This run uses the ASAP7 PDK with modified .lib files. The gates' delay, capacitance and power values were changed, so the results differ from those of the original ASAP7. The other PDK files (.lef, .gds, wire RC) are unchanged.

--- config.mk ---
export PLATFORM = asap7
export DESIGN_NAME = conv_sa_ctrl
export DESIGN_NICKNAME = d
export VERILOG_FILES = /design/src/rtl/conv_sa_ctrl.sv
export SDC_FILE = /design/constraint.sdc
export NUM_CORES = 1
export LEC_CHECK = 0
export BC_NLDM_LIB_FILES = /design/modified/asap7sc7p5t_AO_RVT_FF_nldm_211120.lib /design/modified/asap7sc7p5t_INVBUF_RVT_FF_nldm_220122.lib /design/modified/asap7sc7p5t_OA_RVT_FF_nldm_211120.lib /design/modified/asap7sc7p5t_SIMPLE_RVT_FF_nldm_211120.lib /design/modified/asap7sc7p5t_SEQ_RVT_FF_nldm_220123.lib
export BUFFER_PORTS_ARGS = -buffer_cell BUFx4_ASAP7_75t_R
export CAP_MARGIN = 10
export CORE_MARGIN = 2
export CORE_UTILIZATION = 50
export CORNER = BC
export DETAILED_ROUTE_END_ITERATION = 12
export PLACE_DENSITY = 0.76
export SYNTH_ARGS = -nofsm -noshare
export SYNTH_HDL_FRONTEND = slang
export SYNTH_SLANG_ARGS = --single-unit
export TNS_END_PERCENT = 1
--- constraint.sdc ---
# times in ps, capacitances in fF
create_clock -name clk -period 300 [get_ports clk]
set_input_delay 15 -clock clk [delete_from_list [all_inputs] [get_ports clk]]
set_output_delay 15 -clock clk [all_outputs]
set_load 1 [all_outputs]
--- src/rtl/conv_sa_ctrl.sv ---
// Operand pacing, reset-bubble insertion and row reset/flush sequencing
// for the SA_R x SA_C output-stationary conv systolic array.
//
// state    | meaning
// ---------+-------------------------------------------------------------
// S_INIT   | post-reset zero feed with one reset pulse to clear stale P regs
// S_IDLE   | waiting for start
// S_FEED   | popping K operands, zero-filling on src_vld stalls
// S_BUBBLE | one zero slot that launches the row reset wave
// S_PAD    | zero slots stretching the period to at least 2*SA_R
// S_DRAIN  | zero feed until the last flush has left the bottom row
// S_DONE   | one-cycle done pulse
module conv_sa_ctrl #(
  parameter int SA_R   = 16,
  parameter int SA_C   = 16,
  parameter int LEN_W  = 16,
  parameter int RD_LAT = 1
) (
  input  logic             clk,
  input  logic             rstn,
  input  logic             start,
  input  logic [LEN_W-1:0] cfg_vec_len,
  input  logic [LEN_W-1:0] cfg_n_vec,
  input  logic             src_vld,
  output logic             feed_rd,
  output logic             feed_zero,
  output logic [SA_R-1:0]  sa_rst,
  output logic [SA_R-1:0]  sa_flush,
  output logic             res_vld,
  output logic             res_last,
  output logic             busy,
  output logic             done
);

  localparam int INIT_LEN  = SA_R + SA_C + RD_LAT + 3;
  localparam int DRAIN_LEN = RD_LAT + 2*SA_R + SA_C;
  localparam int MIN_PER   = 2*SA_R;
  localparam int INIT_W    = $clog2(INIT_LEN + 1);
  localparam int DRN_W     = $clog2(DRAIN_LEN + 1);
  localparam int PAD_W     = $clog2(MIN_PER + 1);
  localparam int FL_W      = $clog2(SA_R + 1);

  typedef enum logic [2:0] {
    S_INIT, S_IDLE, S_FEED, S_BUBBLE, S_PAD, S_DRAIN, S_DONE
  } state_t;

  state_t             state;
  logic [INIT_W-1:0]  init_cnt;
  logic [LEN_W-1:0]   k_len;
  logic [LEN_W-1:0]   k_rem;
  logic [LEN_W-1:0]   vec_rem;
  logic [PAD_W-1:0]   pad_len;
  logic [PAD_W-1:0]   pad_rem;
  logic [DRN_W-1:0]   drn_cnt;
  logic               in_feed;
  logic               zero_st;
  logic               bub;
  logic [PAD_W-1:0]   pad_len_c;
  logic [RD_LAT:0]    dly;
  logic [FL_W-1:0]    fl_cnt;

  always_comb begin
    pad_len_c = '0;
    if (32'(cfg_vec_len) < MIN_PER - 1)
      pad_len_c = PAD_W'(MIN_PER - 1 - 32'(cfg_vec_len));
  end

  // Pop/zero must follow src_vld in the same cycle, so only this gating is combinational.
  assign feed_rd   = in_feed & src_vld;
  assign feed_zero = zero_st | (in_feed & ~src_vld);

  always_ff @(posedge clk or negedge rstn) begin
    if (!rstn) begin
      state    <= S_INIT;
      init_cnt <= INIT_W'(INIT_LEN);
      k_len    <= '0;
      k_rem    <= '0;
      vec_rem  <= '0;
      pad_len  <= '0;
      pad_rem  <= '0;
      drn_cnt  <= '0;
      in_feed  <= 1'b0;
      zero_st  <= 1'b0;
      bub      <= 1'b0;
      busy     <= 1'b0;
      done     <= 1'b0;
    end else begin
      bub  <= 1'b0;
      done <= 1'b0;
      case (state)
        S_INIT: begin
          if (init_cnt != '0) begin
            init_cnt <= init_cnt - 1'b1;
            busy     <= 1'b1;
            zero_st  <= 1'b1;
            bub      <= (init_cnt == INIT_W'(INIT_LEN));
          end else begin
            state   <= S_IDLE;
            busy    <= 1'b0;
            zero_st <= 1'b0;
          end
        end
        S_IDLE: begin
          if (start) begin
            k_len   <= cfg_vec_len;
            k_rem   <= cfg_vec_len;
            vec_rem <= cfg_n_vec;
            pad_len <= pad_len_c;
            busy    <= 1'b1;
            if (cfg_n_vec == '0) begin
              state <= S_DONE;
              done  <= 1'b1;
            end else if (cfg_vec_len == '0) begin
              state   <= S_BUBBLE;
              zero_st <= 1'b1;
              bub     <= 1'b1;
            end else begin
              state   <= S_FEED;
              in_feed <= 1'b1;
            end
          end
        end
        S_FEED: begin
          if (src_vld) begin
            if (k_rem == LEN_W'(1)) begin
              state   <= S_BUBBLE;
              in_feed <= 1'b0;
              zero_st <= 1'b1;
              bub     <= 1'b1;
            end else begin
              k_rem <= k_rem - 1'b1;
            end
          end
        end
        S_BUBBLE: begin
          k_rem <= k_len;
          if (vec_rem == LEN_W'(1)) begin
            state   <= S_DRAIN;
            drn_cnt <= DRN_W'(DRAIN_LEN);
          end else begin
            vec_rem <= vec_rem - 1'b1;
            // pad_len==0 implies K >= 2*SA_R-1, so FEED always has work here
            if (pad_len != '0) begin
              state   <= S_PAD;
              pad_rem <= pad_len;
            end else begin
              state   <= S_FEED;
              zero_st <= 1'b0;
              in_feed <= 1'b1;
            end
          end
        end
        S_PAD: begin
          if (pad_rem == PAD_W'(1)) begin
            if (k_len == '0) begin
              state <= S_BUBBLE;
              bub   <= 1'b1;
            end else begin
              state   <= S_FEED;
              zero_st <= 1'b0;
              in_feed <= 1'b1;
            end
          end else begin
            pad_rem <= pad_rem - 1'b1;
          end
        end
        S_DRAIN: begin
          if (drn_cnt == '0) begin
            state   <= S_DONE;
            zero_st <= 1'b0;
            done    <= 1'b1;
          end else begin
            drn_cnt <= drn_cnt - 1'b1;
          end
        end
        S_DONE: begin
          state <= S_IDLE;
          busy  <= 1'b0;
        end
        default: begin
          state    <= S_INIT;
          init_cnt <= INIT_W'(INIT_LEN);
        end
      endcase
    end
  end

  // Bubble -> row-0 reset after operand latency plus PE M-pipeline, then one row per cycle.
  always_ff @(posedge clk or negedge rstn) begin
    if (!rstn) begin
      dly      <= '0;
      sa_rst   <= '0;
      sa_flush <= '0;
      res_vld  <= 1'b0;
      res_last <= 1'b0;
      fl_cnt   <= '0;
    end else begin
      dly[0] <= bub;
      for (int i = 1; i <= RD_LAT; i++) dly[i] <= dly[i-1];
      sa_rst[0] <= dly[RD_LAT];
      for (int r = 1; r < SA_R; r++) sa_rst[r] <= sa_rst[r-1];

      // The init reset wave only clears accumulators; it never produces results.
      if (sa_rst[SA_R-1] && state != S_INIT) begin
        fl_cnt   <= FL_W'(SA_R - 1);
        sa_flush <= '1;
        res_vld  <= 1'b1;
      end else if (fl_cnt != '0) begin
        fl_cnt <= fl_cnt - 1'b1;
      end else begin
        sa_flush <= '0;
        res_vld  <= 1'b0;
      end

      res_last <= (state == S_DRAIN) && (drn_cnt == DRN_W'(SA_C + 1));
    end
  end

endmodule

--- asap7_excerpts/config.mk ---
# Some lines of asap7/config.mk
# The design's config.mk overrides what is set with ?=.
export DONT_USE_CELLS          = *x1p*_ASAP7* *xp*_ASAP7*
export DONT_USE_CELLS          += SDF* ICG*
export IO_PLACER_H             ?= M4
export IO_PLACER_V             ?= M5
export PLACE_DENSITY ?= 0.60
export MIN_ROUTING_LAYER       ?= M2
export MIN_CLK_ROUTING_LAYER   ?= M4
export MAX_ROUTING_LAYER       ?= M7
--- asap7_excerpts/tech.lef ---
# Some lines of asap7/lef/asap7_tech_1x_201209.lef
LAYER M1
  TYPE ROUTING ;
  DIRECTION VERTICAL ;
  PITCH 0.036 ;
  WIDTH 0.018 ;
END M1
LAYER M2
  TYPE ROUTING ;
  DIRECTION HORIZONTAL ;
  WIDTH 0.018 ;
  PITCH 0.045 0.036 ;
END M2
LAYER M3
  TYPE ROUTING ;
  DIRECTION VERTICAL ;
  PITCH 0.036 ;
  WIDTH 0.018 ;
END M3
LAYER M4
  TYPE ROUTING ;
  DIRECTION HORIZONTAL ;
  PITCH 0.048 ;
  WIDTH 0.024 ;
END M4
LAYER M5
  TYPE ROUTING ;
  DIRECTION VERTICAL ;
  PITCH 0.048 ;
  WIDTH 0.024 ;
END M5
LAYER M6
  TYPE ROUTING ;
  DIRECTION HORIZONTAL ;
  PITCH 0.064 ;
  WIDTH 0.032 ;
END M6
LAYER M7
  TYPE ROUTING ;
  DIRECTION VERTICAL ;
  PITCH 0.064 ;
  WIDTH 0.032 ;
  TYPE ROUTING ;
  DIRECTION VERTICAL ;
END M7
# Some lines of asap7/lef/asap7sc7p5t_28_R_1x_220121a.lef
SITE asap7sc7p5t
  CLASS CORE ;
  SIZE 0.054 BY 0.270 ;
END asap7sc7p5t
--- asap7_excerpts/setRC.tcl ---
# Some lines of asap7/setRC.tcl
# kohm/um and fF/um, for estimates until the routed wires are extracted.
set_layer_rc -layer M2 -resistance 4.62311E-02 -capacitance 1.84542E-01
set_layer_rc -layer M3 -resistance 3.63251E-02 -capacitance 1.53955E-01
set_layer_rc -layer M4 -resistance 2.03083E-02 -capacitance 1.89434E-01
set_layer_rc -layer M5 -resistance 1.93005E-02 -capacitance 1.71593E-01
set_layer_rc -layer M6 -resistance 1.18619E-02 -capacitance 1.76146E-01
set_layer_rc -layer M7 -resistance 1.25311E-02 -capacitance 1.47030E-01
set_wire_rc -signal -resistance 3.23151E-02 -capacitance 1.73323E-01
set_wire_rc -clock -resistance 5.13971E-02 -capacitance 1.44549E-01
--- asap7_excerpts/modified/cells.lib ---
/* modified .lib: these are not the original PDK's values */
/* Excerpt of the modified library that the flow read. It holds, for a selection of cell families,
   the type with the most total area after synthesis (run 1). Some cells of the worst setup path
   after synthesis (run 1) are included. Some of that path's arcs have their delay table, with only
   the index points near the path's slews and loads. Of an arc's conditions, only those that set its
   delay on the path are kept. Further tables are examples, with their first few index points only.
   All files have the units and conditions of the first. Everything else is left out. */
/* /design/modified/asap7sc7p5t_AO_RVT_FF_nldm_211120.lib (modified) */
library (asap7sc7p5t_AO_RVT_FF_nldm_211120) {
  delay_model : table_lookup;
  capacitive_load_unit (1,ff);
  leakage_power_unit : "1pW";
  time_unit : "1ps";
  voltage_unit : "1V";
  nom_voltage : 0.77;
  lu_table_template (delay_template_7x7_x1) {
    variable_1 : input_net_transition;
    variable_2 : total_output_net_capacitance;
  }
  power_lut_template (power_template_7x7_x1) {
    variable_1 : input_transition_time;
    variable_2 : total_output_net_capacitance;
  }
  cell (AO21x1_ASAP7_75t_R) {
    area : 0.08748;
    leakage_power () {
      value : 44.2882;
    }
    pin (Y) {
      direction : output;
      function : "(A1 * A2) + (B)";
      internal_power () {
        related_pin : "B";
        when : "(!A1 * !A2)";
        rise_power (power_template_7x7_x1) {
          index_1 ("5, 10, 20");
          index_2 ("0.72, 1.44");
          values ( \
            "0.0959135, 0.100426", \
            "0.0913081, 0.0950211", \
            "0.0886116, 0.0919773" \
          );
        }
      }
    }
    pin (A1) {
      direction : input;
      capacitance : 0.713009;
      rise_capacitance : 0.713009;
      fall_capacitance : 0.703337;
    }
    pin (A2) {
      direction : input;
      capacitance : 0.729299;
      rise_capacitance : 0.729299;
      fall_capacitance : 0.729101;
    }
    pin (B) {
      direction : input;
      capacitance : 0.729632;
      rise_capacitance : 0.720841;
      fall_capacitance : 0.729632;
    }
  }
  cell (AO22x1_ASAP7_75t_R) {
    area : 0.13122;
    pin (Y) {
      direction : output;
      function : "(A1 * A2) + (B1 * B2)";
      timing () {
        related_pin : "A2";
        timing_sense : positive_unate;
        timing_type : combinational;
        when : "(A1 * !B1 * !B2)";
        cell_rise (delay_template_7x7_x1) {
          index_1 ("20, 40, 80");
          index_2 ("0.72, 1.44, 2.88");
          values ( \
            "21.5293, 24.0882, 28.5563", \
            "25.9689, 28.5511, 33.0907", \
            "31.7901, 34.4548, 38.9119" \
          );
        }
      }
    }
    pin (A1) {
      direction : input;
      capacitance : 0.477389;
      rise_capacitance : 0.477389;
      fall_capacitance : 0.47712;
    }
    pin (A2) {
      direction : input;
      capacitance : 0.518757;
      rise_capacitance : 0.512388;
      fall_capacitance : 0.518757;
    }
    pin (B1) {
      direction : input;
      capacitance : 0.505409;
      rise_capacitance : 0.505409;
      fall_capacitance : 0.499438;
    }
    pin (B2) {
      direction : input;
      capacitance : 0.536048;
      rise_capacitance : 0.536048;
      fall_capacitance : 0.535385;
    }
  }
}
/* /design/modified/asap7sc7p5t_INVBUF_RVT_FF_nldm_220122.lib (modified) */
library (asap7sc7p5t_INVBUF_RVT_FF_nldm_211120) {
  lu_table_template (delay_template_7x7_x1) {
    variable_1 : input_net_transition;
    variable_2 : total_output_net_capacitance;
  }
  cell (BUFx2_ASAP7_75t_R) {
    area : 0.0729;
    leakage_power () {
      value : 40.8799;
    }
    pin (Y) {
      direction : output;
      function : "A";
    }
    pin (A) {
      direction : input;
      capacitance : 0.496256;
      rise_capacitance : 0.496256;
      fall_capacitance : 0.495967;
    }
  }
  cell (BUFx3_ASAP7_75t_R) {
    area : 0.08748;
    pin (Y) {
      direction : output;
      function : "A";
      timing () {
        related_pin : "A";
        timing_sense : positive_unate;
        timing_type : combinational;
        cell_fall (delay_template_7x7_x1) {
          index_1 ("20, 40, 80");
          index_2 ("5.76, 11.52");
          values ( \
            "33.9136, 41.6134", \
            "41.6458, 49.4971", \
            "52.472, 60.5075" \
          );
        }
      }
    }
    pin (A) {
      direction : input;
      capacitance : 0.596421;
      rise_capacitance : 0.596295;
      fall_capacitance : 0.596421;
    }
  }
  cell (INVx1_ASAP7_75t_R) {
    area : 0.04374;
    leakage_power () {
      value : 28.3761;
    }
    pin (Y) {
      direction : output;
      function : "!A";
      timing () {
        related_pin : "A";
        timing_sense : negative_unate;
        timing_type : combinational;
        cell_rise (delay_template_7x7_x1) {
          index_1 ("5, 10");
          index_2 ("0.72, 1.44");
          values ( \
            "5.35398, 7.38976", \
            "6.87759, 9.12331" \
          );
        }
      }
    }
    pin (A) {
      direction : input;
      capacitance : 0.629019;
      rise_capacitance : 0.628984;
      fall_capacitance : 0.629019;
    }
  }
}
/* /design/modified/asap7sc7p5t_OA_RVT_FF_nldm_211120.lib (modified) */
library (asap7sc7p5t_OA_RVT_FF_nldm_211120) {
  lu_table_template (delay_template_7x7_x1) {
    variable_1 : input_net_transition;
    variable_2 : total_output_net_capacitance;
  }
  power_lut_template (power_template_7x7_x1) {
    variable_1 : input_transition_time;
    variable_2 : total_output_net_capacitance;
  }
  cell (OA21x2_ASAP7_75t_R) {
    area : 0.10206;
    leakage_power () {
      value : 74.5876;
    }
    pin (Y) {
      direction : output;
      function : "(A1 * B) + (A2 * B)";
      internal_power () {
        related_pin : "B";
        when : "(!A1 * A2)";
        rise_power (power_template_7x7_x1) {
          index_1 ("5, 10, 20");
          index_2 ("1.44, 2.88");
          values ( \
            "0.271953, 0.284538", \
            "0.264563, 0.276313", \
            "0.258606, 0.267015" \
          );
        }
      }
    }
    pin (A1) {
      direction : input;
      capacitance : 0.593623;
      rise_capacitance : 0.585715;
      fall_capacitance : 0.593623;
    }
    pin (A2) {
      direction : input;
      capacitance : 0.62255;
      rise_capacitance : 0.62255;
      fall_capacitance : 0.622484;
    }
    pin (B) {
      direction : input;
      capacitance : 0.610868;
      rise_capacitance : 0.610868;
      fall_capacitance : 0.604082;
    }
  }
  cell (OAI21x1_ASAP7_75t_R) {
    area : 0.11664;
    pin (Y) {
      direction : output;
      function : "(!A1 * !A2) + (!B)";
      timing () {
        related_pin : "B";
        timing_sense : negative_unate;
        timing_type : combinational;
        when : "(!A1 * A2)";
        cell_rise (delay_template_7x7_x1) {
          index_1 ("20, 40, 80");
          index_2 ("0.72, 1.44");
          values ( \
            "10.7382, 13.2806", \
            "14.1135, 17.5708", \
            "18.8872, 23.4284" \
          );
        }
      }
    }
    pin (A1) {
      direction : input;
      capacitance : 1.18964;
      rise_capacitance : 1.18964;
      fall_capacitance : 1.17592;
    }
    pin (A2) {
      direction : input;
      capacitance : 1.03576;
      rise_capacitance : 1.03451;
      fall_capacitance : 1.03576;
    }
    pin (B) {
      direction : input;
      capacitance : 1.32373;
      rise_capacitance : 1.32314;
      fall_capacitance : 1.32373;
    }
  }
}
/* /design/modified/asap7sc7p5t_SIMPLE_RVT_FF_nldm_211120.lib (modified) */
library (asap7sc7p5t_SIMPLE_RVT_FF_nldm_250407) {
  lu_table_template (delay_template_7x7) {
    variable_1 : input_net_transition;
    variable_2 : total_output_net_capacitance;
  }
  cell (AND2x2_ASAP7_75t_R) {
    area : 0.08748;
    cell_leakage_power : 47.5225;
    leakage_power () {
      value : 47.5225;
    }
    pin (Y) {
      direction : output;
      function : "(A * B)";
      timing () {
        related_pin : "A";
        timing_sense : positive_unate;
        timing_type : combinational;
        cell_fall (delay_template_7x7) {
          index_1 ("10, 20, 40");
          index_2 ("1.44, 2.88");
          values ( \
            "16.6547, 18.9336", \
            "20.0139, 22.2938", \
            "25.3324, 27.713" \
          );
        }
      }
    }
    pin (A) {
      direction : input;
      capacitance : 0.497664;
      rise_capacitance : 0.497664;
      fall_capacitance : 0.487728;
    }
    pin (B) {
      direction : input;
      capacitance : 0.50777;
      rise_capacitance : 0.507002;
      fall_capacitance : 0.50777;
    }
  }
  cell (NAND2x1_ASAP7_75t_R) {
    area : 0.08748;
    cell_leakage_power : 41.623;
    leakage_power () {
      value : 41.623;
    }
    pin (Y) {
      direction : output;
      function : "(!A) + (!B)";
      timing () {
        related_pin : "B";
        timing_sense : negative_unate;
        timing_type : combinational;
        cell_rise (delay_template_7x7) {
          index_1 ("5, 10, 20");
          index_2 ("2.88, 5.76, 11.52");
          values ( \
            "13.7505, 22.3581, 39.3568", \
            "15.557, 24.225, 41.278", \
            "19.3366, 28.0206, 45.1354" \
          );
        }
      }
    }
    pin (A) {
      direction : input;
      capacitance : 0.949502;
      rise_capacitance : 0.949502;
      fall_capacitance : 0.919873;
    }
    pin (B) {
      direction : input;
      capacitance : 0.950884;
      rise_capacitance : 0.949467;
      fall_capacitance : 0.950884;
    }
  }
  cell (NOR2x1_ASAP7_75t_R) {
    area : 0.08748;
    cell_leakage_power : 24.7714;
    leakage_power () {
      value : 24.7714;
    }
    pin (Y) {
      direction : output;
      function : "(!A * !B)";
      timing () {
        related_pin : "A";
        timing_sense : negative_unate;
        timing_type : combinational;
        cell_rise (delay_template_7x7) {
          index_1 ("5, 10, 20");
          index_2 ("0.72, 1.44, 2.88");
          values ( \
            "7.55087, 9.65316, 13.765", \
            "8.90717, 11.0766, 15.2089", \
            "10.6545, 13.241, 17.8328" \
          );
        }
      }
    }
    pin (A) {
      direction : input;
      capacitance : 0.969602;
      rise_capacitance : 0.936948;
      fall_capacitance : 0.969602;
    }
    pin (B) {
      direction : input;
      capacitance : 0.982729;
      rise_capacitance : 0.982729;
      fall_capacitance : 0.980985;
    }
  }
  cell (OR3x1_ASAP7_75t_R) {
    area : 0.08748;
    cell_leakage_power : 56.0612;
    leakage_power () {
      value : 56.0612;
    }
    pin (Y) {
      direction : output;
      function : "(A) + (B) + (C)";
      timing () {
        related_pin : "A";
        timing_sense : positive_unate;
        timing_type : combinational;
        cell_rise (delay_template_7x7) {
          index_1 ("5, 10");
          index_2 ("0.72, 1.44, 2.88");
          values ( \
            "11.5832, 13.9967, 18.5203", \
            "13.215, 15.6315, 20.1638" \
          );
        }
      }
    }
    pin (A) {
      direction : input;
      capacitance : 0.666769;
      rise_capacitance : 0.666769;
      fall_capacitance : 0.665516;
    }
    pin (B) {
      direction : input;
      capacitance : 0.625451;
      rise_capacitance : 0.613489;
      fall_capacitance : 0.625451;
    }
    pin (C) {
      direction : input;
      capacitance : 0.659193;
      rise_capacitance : 0.645826;
      fall_capacitance : 0.659193;
    }
  }
  cell (TIEHIx1_ASAP7_75t_R) {
    area : 0.04374;
    cell_leakage_power : 0.752416;
    leakage_power () {
      value : 0.752416;
    }
    pin (H) {
      direction : output;
      function : "1";
    }
  }
  cell (XNOR2x2_ASAP7_75t_R) {
    area : 0.16038;
    cell_leakage_power : 149.734;
    leakage_power () {
      value : 149.734;
    }
    pin (Y) {
      direction : output;
      function : "(A * B) + (!A * !B)";
      timing () {
        related_pin : "A";
        timing_sense : non_unate;
        timing_type : combinational;
        cell_rise (delay_template_7x7) {
          index_1 ("5, 10");
          index_2 ("1.44, 2.88");
          values ( \
            "25.2971, 28.0633", \
            "26.7067, 29.4795" \
          );
        }
      }
    }
    pin (A) {
      direction : input;
      capacitance : 1.01731;
      rise_capacitance : 1.01128;
      fall_capacitance : 1.01731;
    }
    pin (B) {
      direction : input;
      capacitance : 0.95348;
      rise_capacitance : 0.95348;
      fall_capacitance : 0.863124;
    }
  }
}
/* /design/modified/asap7sc7p5t_SEQ_RVT_FF_nldm_220123.lib (modified) */
library (asap7sc7p5t_SEQ_RVT_FF_nldm_220123) {
  lu_table_template (delay_template_7x7) {
    variable_1 : input_net_transition;
    variable_2 : total_output_net_capacitance;
  }
  power_lut_template (passive_power_template_7x1) {
    variable_1 : input_transition_time;
  }
  cell (DFFASRHQNx1_ASAP7_75t_R) {
    area : 0.37908;
    leakage_power () {
      value : 133.47;
    }
    pin (QN) {
      direction : output;
      function : "IQN";
      timing () {
        related_pin : "CLK";
        timing_sense : non_unate;
        timing_type : rising_edge;
        cell_fall (delay_template_7x7) {
          index_1 ("5, 10, 20");
          index_2 ("0.72, 1.44, 2.88, 5.76");
          values ( \
            "46.0182, 50.9553, 58.9133, 71.0513", \
            "47.9488, 52.8922, 60.8511, 72.9854", \
            "51.4796, 56.4151, 64.3849, 76.5198" \
          );
        }
      }
    }
    pin (CLK) {
      direction : input;
      capacitance : 0.452837;
      rise_capacitance : 0.452837;
      fall_capacitance : 0.452662;
      internal_power () {
        when : "(!D * !RESETN * !SETN * !QN)";
        rise_power (passive_power_template_7x1) {
          index_1 ("5, 10, 20");
          values ( \
            "0.244185, 0.240652, 0.23723" \
          );
        }
      }
    }
    pin (D) {
      direction : input;
      capacitance : 0.561086;
      rise_capacitance : 0.561086;
      fall_capacitance : 0.55846;
    }
    pin (RESETN) {
      direction : input;
      capacitance : 0.722618;
      rise_capacitance : 0.722618;
      fall_capacitance : 0.720273;
    }
    pin (SETN) {
      direction : input;
      capacitance : 1.04801;
      rise_capacitance : 1.0459;
      fall_capacitance : 1.04801;
    }
    ff (IQN,IQNN) {
      clear : "!SETN";
      clocked_on : "CLK";
      next_state : "!D";
      preset : "!RESETN";
    }
  }
}
Results with the modified .lib:
The excerpt's cells in the synthesized netlist (run 1):

Instances and area
* DFFASRHQNx1: count 104, total area 39.424 sq um
* AO21x1: count 59, total area 5.161 sq um
* OA21x2: count 33, total area 3.368 sq um
* INVx1: count 74, total area 3.237 sq um
* NAND2x1: count 37, total area 3.237 sq um
* BUFx2: count 37, total area 2.697 sq um
* AND2x2: count 30, total area 2.624 sq um
* NOR2x1: count 24, total area 2.100 sq um
* OAI21x1: count 17, total area 1.983 sq um
* OR3x1: count 16, total area 1.400 sq um
* AO22x1: count 5, total area 0.656 sq um
* BUFx3: count 6, total area 0.525 sq um
* XNOR2x2: count 3, total area 0.481 sq um
* TIEHIx1: count 1, total area 0.044 sq um
* other types (25): count 156, total area 18.750 sq um
* all cells: count 602, total area 85.687 sq um

Worst setup path after synthesis (run 1), arc by arc:

Ideal clock, no wire load.

* path kind: register to register
* launch clock arrival: 0.0 ps

Arcs
* DFFASRHQNx1: arc CLK->QN, edges rise->fall, input slew 0.0 ps, fanout 3, load capacitance 1.89 fF, arc delay 51.5 ps, output arrival 51.5 ps
* BUFx3: arc A->Y, edges fall->fall, input slew 27.1 ps, fanout 10, load capacitance 7.24 fF, arc delay 38.6 ps, output arrival 90.2 ps
* AND2x2: arc A->Y, edges fall->fall, input slew 25.0 ps, fanout 3, load capacitance 2.43 fF, arc delay 22.9 ps, output arrival 113.1 ps
* NAND2x1: arc B->Y, edges fall->rise, input slew 10.1 ps, fanout 10, load capacitance 6.67 fF, arc delay 26.9 ps, output arrival 140.0 ps
* AO21x1: arc B->Y, edges rise->rise, input slew 51.2 ps, fanout 2, load capacitance 1.98 fF, arc delay 22.8 ps, output arrival 162.8 ps
* AOI21x1: arc A2->Y, edges rise->fall, input slew 16.2 ps, fanout 10, load capacitance 5.66 fF, arc delay 19.4 ps, output arrival 182.1 ps
* BUFx3: arc A->Y, edges fall->fall, input slew 34.3 ps, fanout 10, load capacitance 9.65 fF, arc delay 44.7 ps, output arrival 226.9 ps
* OAI21x1: arc B->Y, edges fall->rise, input slew 31.4 ps, fanout 1, load capacitance 0.51 fF, arc delay 11.8 ps, output arrival 238.6 ps
* AO22x1: arc A2->Y, edges rise->rise, input slew 21.6 ps, fanout 1, load capacitance 0.56 fF, arc delay 21.3 ps, output arrival 259.9 ps

* data arrival time: 259.9 ps
* data required time: 281.2 ps
* setup slack: 21.3 ps

Results with the modified .lib:
==> results.txt, run 1 <==
- The flow ran to the end, but the final reports show violations.
* Failing checks: setup timing
- Along the worst hold path, the cell count comes to 5.
- Total wire length after detailed routing: roughly 2000 um
- For the final database, setup skew stands at between 5 and 6 ps.
* Post-synthesis instance area: 85.7 um^2
- The commonest cells after synthesis are DFFASRHQNx1 (104), INVx1 (74), AO21x1 (59).
- Total power for the finished layout comes to 2.88 mW.
- Total global-route track usage: 0.0837
- DFFASRHQNx1 is the most common cell in the netlist.
- FF-to-FF path depth: 7
* Category of the worst setup path launch point: flop
- Summed over all cells, the static leakage comes to 31.6 nW.
* Post-synth ARST share: 1.00
- After layout, the minimum clock period comes to 302 ps.
- Sequential element share of the synthesized area: 0.460
- Synth area leader: DFFASRHQNx1
- Of the total synthesized cell area, the portion taken by AND, OR, NAND and NOR gates is 0.197.
- Total clock sinks: around 100
- Root buffer selected by CTS: BUFx4
- Among all flip-flop cells after synthesis, the most frequent one is DFFASRHQNx1.
* Die Area: about 300 um^2
- Of the cells placed in the final design, the portion with a size suffix greater than 1 is 0.353.
* Final worst-path cycle share: 1.01
* Starting Density: 0.519
* Post-layout nets: 900
- Via count of the first global-routing pass: about 6400
- Area of combinational cells with multiple inputs: ~39 um^2
- Startpoint of the worst-slack reg-to-reg timing path: state[0]$_DFFE_PN0P_
* Post-route setup TNS: -1.96 ps
- Maximum clock frequency: about 3300 MHz
- The later pin in the worst-skew pair is clocked with a latency of just over 80 ps.
* Dominant combinational cell family by area after synthesis: compound AO/OA/AOI/OAI gates
- Die width: approximately 17 um
- For this design the ratio of total power to cell area is around 27000 mW/mm^2.
- Kind of end point of the critical path: flop
* Total count of max-transition violations in the final report: 0
* Worst slew margin relative to its limit: 0.202
- Timing analysis after detailed placement gives a worst setup slack of roughly 9.5 ps.
- Setup repair after global routing missed its margin: yes
* Worst flop-to-flop path endpoint: vec_rem[1]$_DFFE_PN0P_
* Number of filler instances in the final layout: 819
- Clock tree from TritonCTS: built
- Unique cell type count in the Yosys netlist: 39
- Compared with the post-synthesis result, the final layout area differs by 26.6%.
* End of the worst hold path: vec_rem[14]$_DFFE_PN0P_
- Required time reported for the critical path endpoint: about 370 ps
- Clock-pin slew was measured on the worst setup and hold paths at roughly 36 ps.
- CTS built an H-tree with a depth of 3.
- Sequential standard cell area: between 30 and 40 um^2
* Synthesized-area fraction occupied by ao, oa, aoi and oai cells: 0.256
- Using the TritonRoute via totals, the vias-per-cell ratio works out to 7.15.
- In this run the worst path has a maximum fanout of 21.
* Number of primary I/O pins: 74
- Worst hold start: cfg_n_vec[14]
- ANT cells: 0
- Final standard cell utilization of the core: 0.657
* Total of flip-flops plus latches after synthesis: 104
- At the pin with the least slew margin, the transition time is 255 ps.
- Reg2reg setup slack: -2 ps
- Number of warning messages in the yosys log: 1
- The min-delay analysis places its worst path in the category primary input to flop.
* Maximum ir drop on the vdd rail: 0.00872 V
* Core area: between 150 and 200 um^2
- After the first detailed-routing iteration, the DRC count stood at 224.
* Share of the synthesized area in the top cell type: 0.460
- Vias post-DR: 6881
- After detailed routing, the average wire length per cell comes to about 2.1 um.
- First-pass DRT Iterations: 4
- Counting along the longest clock path gives a buffer depth of 2.
* Data arrival time of the worst path: around 370 ps
- Fraction of synthesized cell area in xor and xnor cells: 0.00562
- Remaining global-route overflow: 0
- Entering global routing, the biggest net connects 53 pins.
- Mapped Avg Cell Area: 0.142 um^2
- Die outline height: roughly 17 um
- The wire-length estimate of the detail-placed layout is 1430 um.
- The congestion estimate from routability-driven global placement came to 0.619.
* Count of buffers from port buffering: 73
- Number of buffers inserted during clock tree synthesis: 9
- The floorplan has 47 rows.
- Max-cap violations in this run came to 0.
- The setup path with the least slack is of type flop to flop.
- In the routed design, unresolved DRC markers number 0.
* Synthesized instance count: around 600
- Global-route wire length before repair: approximately 3200 um
- Number of nets still failing antenna checks after routing: 0
- Setup violations remaining at the end of the flow were counted as 1.
- Final hold violation count: 0
- Top area cells in the synthesized netlist: DFFASRHQNx1 (46%), AO21x1 (6.0%), OA21x2 (3.9%)
- Post-synthesis adder-cell area fraction: 0
- Across all setup checks in the final design, the least slack found is -1.96 ps.
-- sequential cells by signal (all words and copies together), names as in the netlist, 2 cells and up --
| register | cells |
|---|---|
| init_cnt | 6 |
| state | 3 |
| pad_rem | 6 |
| k_rem | 16 |
| vec_rem | 16 |
| fl_cnt | 5 |
| dly | 2 |
| k_len | 16 |
| sa_rst | 16 |
| pad_len | 5 |
| drn_cnt | 6 |
-- worst max-delay path by stage --
stage,depth (start not counted),start,endpoint,slack (ps)
2_1_floorplan,8,state[0]$_DFFE_PN0P_,k_rem[10]$_DFFE_PN0P_,21
3_3_place_gp,7,state[0]$_DFFE_PN0P_,vec_rem[1]$_DFFE_PN0P_,17
3_5_place_dp,7,state[0]$_DFFE_PN0P_,vec_rem[1]$_DFFE_PN0P_,9
4_1_cts,7,state[0]$_DFFE_PN0P_,vec_rem[1]$_DFFE_PN0P_,0.2
5_1_grt,7,state[0]$_DFFE_PN0P_,vec_rem[1]$_DFFE_PN0P_,-5
6_report,7,state[0]$_DFFE_PN0P_,vec_rem[1]$_DFFE_PN0P_,-2
-- cells by family (layout without fill, tap and decap cells) --
logic type / Yosys count / after routing
compound gates: 191 / 191
simple gates: 182 / 182
buf+inv: 121 / 285
flops: 104 / 104
xor+xnor: 3 / 3
other cells: 1 / 104
-- what timing repair did --
item	in CTS	in global routing
endpoints found under the hold margin	110	4
setup buffers	0	1
hold buffers	85	4
setup endpoints to repair	0	9
gates resized for setup	0	3
-- power by group --
group | switching, mW | leakage, nW | internal [mW] | total (mW)
registers | 0.209 | 8.14 | 0.577 | 0.786
logic | 0.836 | 22.6 | 0.911 | 1.75
clock network | 0.177 | 0.920 | 0.168 | 0.344
-- cell usage in the layout, fill, tap and decap left out, types with 3 or more instances in the layout --
master         n
OR5x1          5
AND4x1        20
DFFASRHQNx1  104
NAND2x1       37
BUFx4         82
BUFx3         25
AO222x2        3
AOI22x1        6
OAI21x1       17
OA211x2        7
TIEHIx1      104
XNOR2x2        3
BUFx2         89
NOR2x1        24
OA222x2        5
AO21x1        59
BUFx6f         5
AO221x1        4
AND2x2        30
AND5x1         8
OAI22x1       20
AO32x1         5
OA21x2        33
OA22x2         3
AOI21x1       17
OR2x2          7
AO22x1         5
OR4x1          6
OR3x1         16
AND3x1        26
INVx1         74
-- layout make-up --
cell class | instances | area share
clock buffers | 10 | 0.0125
clock inverters | 6 | 0.00524
inverters | 76 | 0.0311
multi-input cells | 376 | 0.363
flip-flops and latches | 104 | 0.363
well taps | 94 | 0.0253
tie cells | 104 | 0.0419
repair buffers | 193 | 0.158
-- metal layers --
layer,vias to the layer above,GRT usage,wire (um),share of wire
M7,-,0.000595,0,0
M6,0,0.000215,0,0
M5,0,0.0178,50,0.025
M4,48,0.0259,236,0.12
M3,521,0.178,1030,0.51
M2,3785,0.183,684,0.34
M1,2527,-,-,-
-- through the flow --
step / std cells / hold WS (ps) / area (um^2)
detailed placement: 857 / 39.1 / 99.8
global route: 963 / 1.02 / 108
floorplan: 705 / -17.5 / 90.2
finish: 963 / 4.62 / 108
global placement: 857 / 38.0 / 99.8
CTS: 958 / 0.139 / 108
-- critical path, stage by stage (launching register included) --
cell and delay [ps]:
DFFASRHQNx1 72, BUFx3 38, OR3x1 31, AO21x2 30, NAND2x1 18, BUFx12f 32, OA21x2 29, OA22x2 25
Power figures use the tool's default switching activity.
==> inputs of run 2 (changes only) <==
--- a/config.mk
+++ b/config.mk
@@ -5,6 +5,7 @@
 export SDC_FILE = /design/constraint.sdc
 export NUM_CORES = 1
 export LEC_CHECK = 0
+export ABC_AREA = 1
 export BC_NLDM_LIB_FILES = /design/modified/asap7sc7p5t_AO_RVT_FF_nldm_211120.lib /design/modified/asap7sc7p5t_INVBUF_RVT_FF_nldm_220122.lib /design/modified/asap7sc7p5t_OA_RVT_FF_nldm_211120.lib /design/modified/asap7sc7p5t_SIMPLE_RVT_FF_nldm_211120.lib /design/modified/asap7sc7p5t_SEQ_RVT_FF_nldm_220123.lib
 export BUFFER_PORTS_ARGS = -buffer_cell BUFx4_ASAP7_75t_R
 export CAP_MARGIN = 10
Results with the modified .lib:
==> results.txt, run 2 <==
* Result of the run: finished clean (was finished, violations left)
- The total of buffers placed on input and output ports came to 73 (unchanged).
* Reg2reg setup slack: 9 ps (was -2 ps)
* Tightest Hold Check Type: primary input to flop (unchanged)
- The number of vias in the routed layout was 7157 (was 6881).
- The pin slew with the least headroom to its limit came to 234 ps (was 255 ps).
- Maximum ir drop on the vdd rail: 0.00631 V (was 0.00872 V)
* Via count of the first global-routing pass: 6706 (was 6354)
* Total count of max-transition violations in the final report: 0 (unchanged)
- Root buffer selected by CTS: BUFx4 (unchanged)
- The least setup slack across all paths after layout is 8.89 ps (was -1.96 ps).
- The delay of the slowest cell on the worst path is 84 ps (was 72 ps).
- The H-tree depth reported by CTS is 3 (unchanged).
- Core area: 192 um^2 (was 165 um^2)
- Number of primary I/O pins: 74 (unchanged)
- Post-synthesis instance area: 98.1 um^2 (was 85.7 um^2)
* Fin crit period: 291 ps (was 302 ps)
- Top area cells in the synthesized netlist: DFFASRHQNx1 (40%), NOR2x1 (9.7%), NAND2x1 (8.2%) (was DFFASRHQNx1 (46%), AO21x1 (6.0%), OA21x2 (3.9%)).
- Post-synth ARST share: 1.00 (unchanged)
* CP dominant cell by count: NAND2x1
- The startpoint class of the critical path is a flop (unchanged).
- The final number of hold-violating endpoints is 0 (unchanged).
* Cell family contributing the most delay on the critical path: simple AND/OR/NAND/NOR gates (was compound AO/OA/AOI/OAI gates)
- CTS clk-pin slew, worst paths: 36 ps (about the same)
* Predominant post-synthesis flop cell: DFFASRHQNx1 (unchanged)
* Total setup violations reported at the end of the flow: 0 (was 1)
- Setup repair after global routing missed its margin: yes (unchanged)
- Kind of end point of the critical path: flop (unchanged)
- The worst hold path endpoint is k_rem[10]$_DFFE_PN0P_ (was vec_rem[14]$_DFFE_PN0P_).
- Worst flop-to-flop path endpoint: drn_cnt[1]$_DFFE_PN0P_ (was vec_rem[1]$_DFFE_PN0P_)
* Remaining global-route overflow: 0 (unchanged)
- The top achievable clock speed was 3440 MHz (was 3310 MHz).
- The placed wire-length estimate after detailed placement was 1520 um (was 1430 um).
- Static Leakage: 36.6 nW (was 31.6 nW)
- The number of non-filler instances in the completed layout is 1120 (was 963).
* Sequential element share of the synthesized area: 0.402 (was 0.460)
- The register bit count reported by yosys was 104 (unchanged).
- Startpoint of the worst-slack reg-to-reg timing path: state[0]$_DFFE_PN0P_ (unchanged)
- Average wire per standard cell: 1.80 um (was 2.08 um)
- The worst reg-to-reg path cell count was 8 (was 7).
- The initial detailed-routing violation count came to 167 (was 224).
- Routability congestion estimate from global placement: 0.571 (was 0.619)
- The post-placement setup slack was 6.84 ps (was 9.47 ps).
- Most frequent cells in the layout: NOR2x1 (109), DFFASRHQNx1 (104), TIEHIx1 (104) (was DFFASRHQNx1 (104), TIEHIx1 (104), BUFx2 (89)).
- Maximum number of pins on one net before global-route repair: 50 (was 53)
- Commonest cells in the netlist: NOR2x1 (109), DFFASRHQNx1 (104), INVx1 (99) (was DFFASRHQNx1 (104), INVx1 (74), AO21x1 (59))
- Post-layout nets: 1049 (was 900)
- Synth area leader: DFFASRHQNx1 (unchanged)
* Required time reported for the critical path endpoint: 366 ps (about the same)
- Layout area overhead: 22.6% (was 26.6%)
- The max-cap violation count is 0 (unchanged).
- Final clock skew: 6.92 ps (was 5.40 ps)
* CP cell instances: INVx5, NAND2x2, NOR2x2, BUFx6f, NAND2x1, NAND2x1, OAI21x1, AO21x1 (was BUFx3, OR3x1, AO21x2, NAND2x1, BUFx12f, OA21x2, OA22x2)
* Share of the synthesized area in the top cell type: 0.402 (was 0.460)
* Global-route wire length before repair: 3240 um (was 3170 um)
* Mean number of vias per cell: 6.39 (was 7.15)
- The initial core utilization is 0.511 (was 0.519).
- The CTS tree is built (unchanged).
- The synthesized area per cell is 0.129 um^2 (was 0.142 um^2).
- Max FO, Critical Path: 19 (was 21)
* Total global-route track usage: 0.0758 (was 0.0837)
- Power density cells: 23600 mW/mm^2 (was 26500 mW/mm^2)
* Placed Cells: 1020 (was 857)
- The final routed DRC violation total is 0 (unchanged).
* M3 WL: 982 um (was 1030 um)
* Total clock sinks: 104 (unchanged)
- Number of buffers inserted during clock tree synthesis: 9 (unchanged)
* Number of nets still failing antenna checks after routing: 0 (unchanged)
- Site row count: 51 (was 47)
* Critical path buffers and inverters: 2 (unchanged)
- The x dimension of the die came to 18.0 um (was 17.1 um).
- The count of warnings emitted by yosys is 1 (unchanged).
- Number of filler instances in the final layout: 1069 (was 819)
- Top-count cell post-synth: NOR2x1 (was DFFASRHQNx1)
- Routed length on M4: 195 um (was 236 um)
- The share of the cycle needed by the critical path after routing is 0.970 (was 1.01).
- The start-to-end type of the worst setup path is flop to flop (unchanged).
- Post-route M2 wirelength: 780 um (was 684 um)
- Total wire length after detailed routing: 2010 um (was 2000 um)
- Clock latency on the worst-skew pair: 83 ps (about the same)
- Die Area: 324 um^2 (was 292 um^2)
- The die boundary height is 18.0 um (was 17.1 um).
- ANT cells: 0 (unchanged)
- The maximum clock insertion buffer count is 2 (unchanged).
- The beginning of the worst hold path is cfg_vec_len[10] (was cfg_n_vec[14]).
* Most common library cell in the layout ignoring fill and taps: NOR2x1
- The first-pass detailed-route iteration total is 3 (was 4).
- The data arrival time of the critical path is 357 ps (was 368 ps).
- The cell count after synthesis was 759 (was 602).
- The share of cells above drive strength 1 is 0.281 (was 0.353).
* Unique cell type count in the Yosys netlist: 38 (was 39)
- Hold Path Stages: 6 (was 5)
* Library cell contributing the largest single delay on the critical path: DFFASRHQNx1 (unchanged)
* Worst slew margin relative to its limit: 0.268 (was 0.202)
run 2: changes by cell type after synthesis, moves of 8 or more:
cell	before	now
AND4x1	20	3
AO21x1	59	90
AO21x2	1	9
AOI21x1	17	32
BUFx2	37	27
INVx1	74	99
NAND2x1	37	92
NAND3x1	1	10
NOR2x1	24	109
OA21x2	33	12
OAI22x1	20	2
OR3x1	16	1
XOR2x2	0	8
run 2: worst max path at each step:
stage | slack (ps) | startpoint | cells past startpoint | endpoint
2_1_floorplan | 35 | state[0]$_DFFE_PN0P_ | 10 | vec_rem[5]$_DFFE_PN0P_
3_3_place_gp | 11 | state[2]$_DFFE_PN0P_ | 7 | drn_cnt[1]$_DFFE_PN0P_
3_5_place_dp | 7 | state[2]$_DFFE_PN0P_ | 7 | drn_cnt[1]$_DFFE_PN0P_
4_1_cts | 9 | state[0]$_DFFE_PN0P_ | 8 | drn_cnt[1]$_DFFE_PN0P_
5_1_grt | -1 | state[0]$_DFFE_PN0P_ | 8 | drn_cnt[1]$_DFFE_PN0P_
6_report | 9 | state[0]$_DFFE_PN0P_ | 8 | drn_cnt[1]$_DFFE_PN0P_
run 2: area by class of cell:
cell class / count / area (um^2) / share of cell area
repair buffers: 181 / 15.9 / 0.132
flip-flops and latches: 104 / 39.4 / 0.328
clock inverters: 3 / 0.321 / 0.00267
tie cells: 104 / 4.55 / 0.0378
well taps: 102 / 2.97 / 0.0247
multi-input cells: 506 / 50.2 / 0.417
inverters: 107 / 4.93 / 0.0410
clock buffers: 13 / 1.94 / 0.0161
run 2: logic make-up (layout without fill, tap and decap cells):
kind of cell | Yosys count | after routing | share of synthesized area
xor+xnor | 16 | 16 | 0.0262
compound gates | 190 | 190 | 0.201
flops | 104 | 104 | 0.402
other cells | 1 | 104 | 0.000446
buf+inv | 148 | 304 | 0.0867
simple gates | 300 | 300 | 0.284
run 2: worst register-to-register path, stage by stage (launching register included):
cell and delay [ps]:
DFFASRHQNx1 84, INVx5 11, NAND2x2 21, NOR2x2 23, BUFx6f 39, NAND2x1 26
NAND2x1 30, OAI21x1 23, AO21x1 17
run 2: layer usage:
metal	part of all wire	global-route usage	vias up
M7	0	0	-
M6	0	0	0
M5	0.027	0.0212	0
M4	0.097	0.0188	39
M3	0.49	0.152	374
M2	0.39	0.178	3919
M1	-	-	2825
run 2: power breakdown:
group,internal (mW),switching [mW],total (mW)
clock,0.227,0.171,0.398
sequential,0.504,0.181,0.684
combinational,0.773,0.981,1.75
total,1.50,1.33,2.84
run 2: timing repair:
action / CTS / global route
endpoints found under the hold margin: 107 / 1
gates cloned: 0 / 0
setup buffers: 1 / 1
pin swaps: 0 / 1
endpoints found under the setup margin: 2 / 6
resized for setup: 0 / 3
hold buffers: 81 / 1
run 2: stage by stage:
step	setup TNS, ps	hold WS, ps	total power, mW	cell area (um^2)	util
after floorplan	0	-17.5	2.20	103	-
after global placement	0	38.8	2.37	112	0.582
after detailed placement	0	38.4	2.38	112	0.582
after CTS	0	0.685	2.82	120	0.625
after global routing	-1.03	0.455	2.94	120	0.627
final	0	5.25	2.84	120	0.627
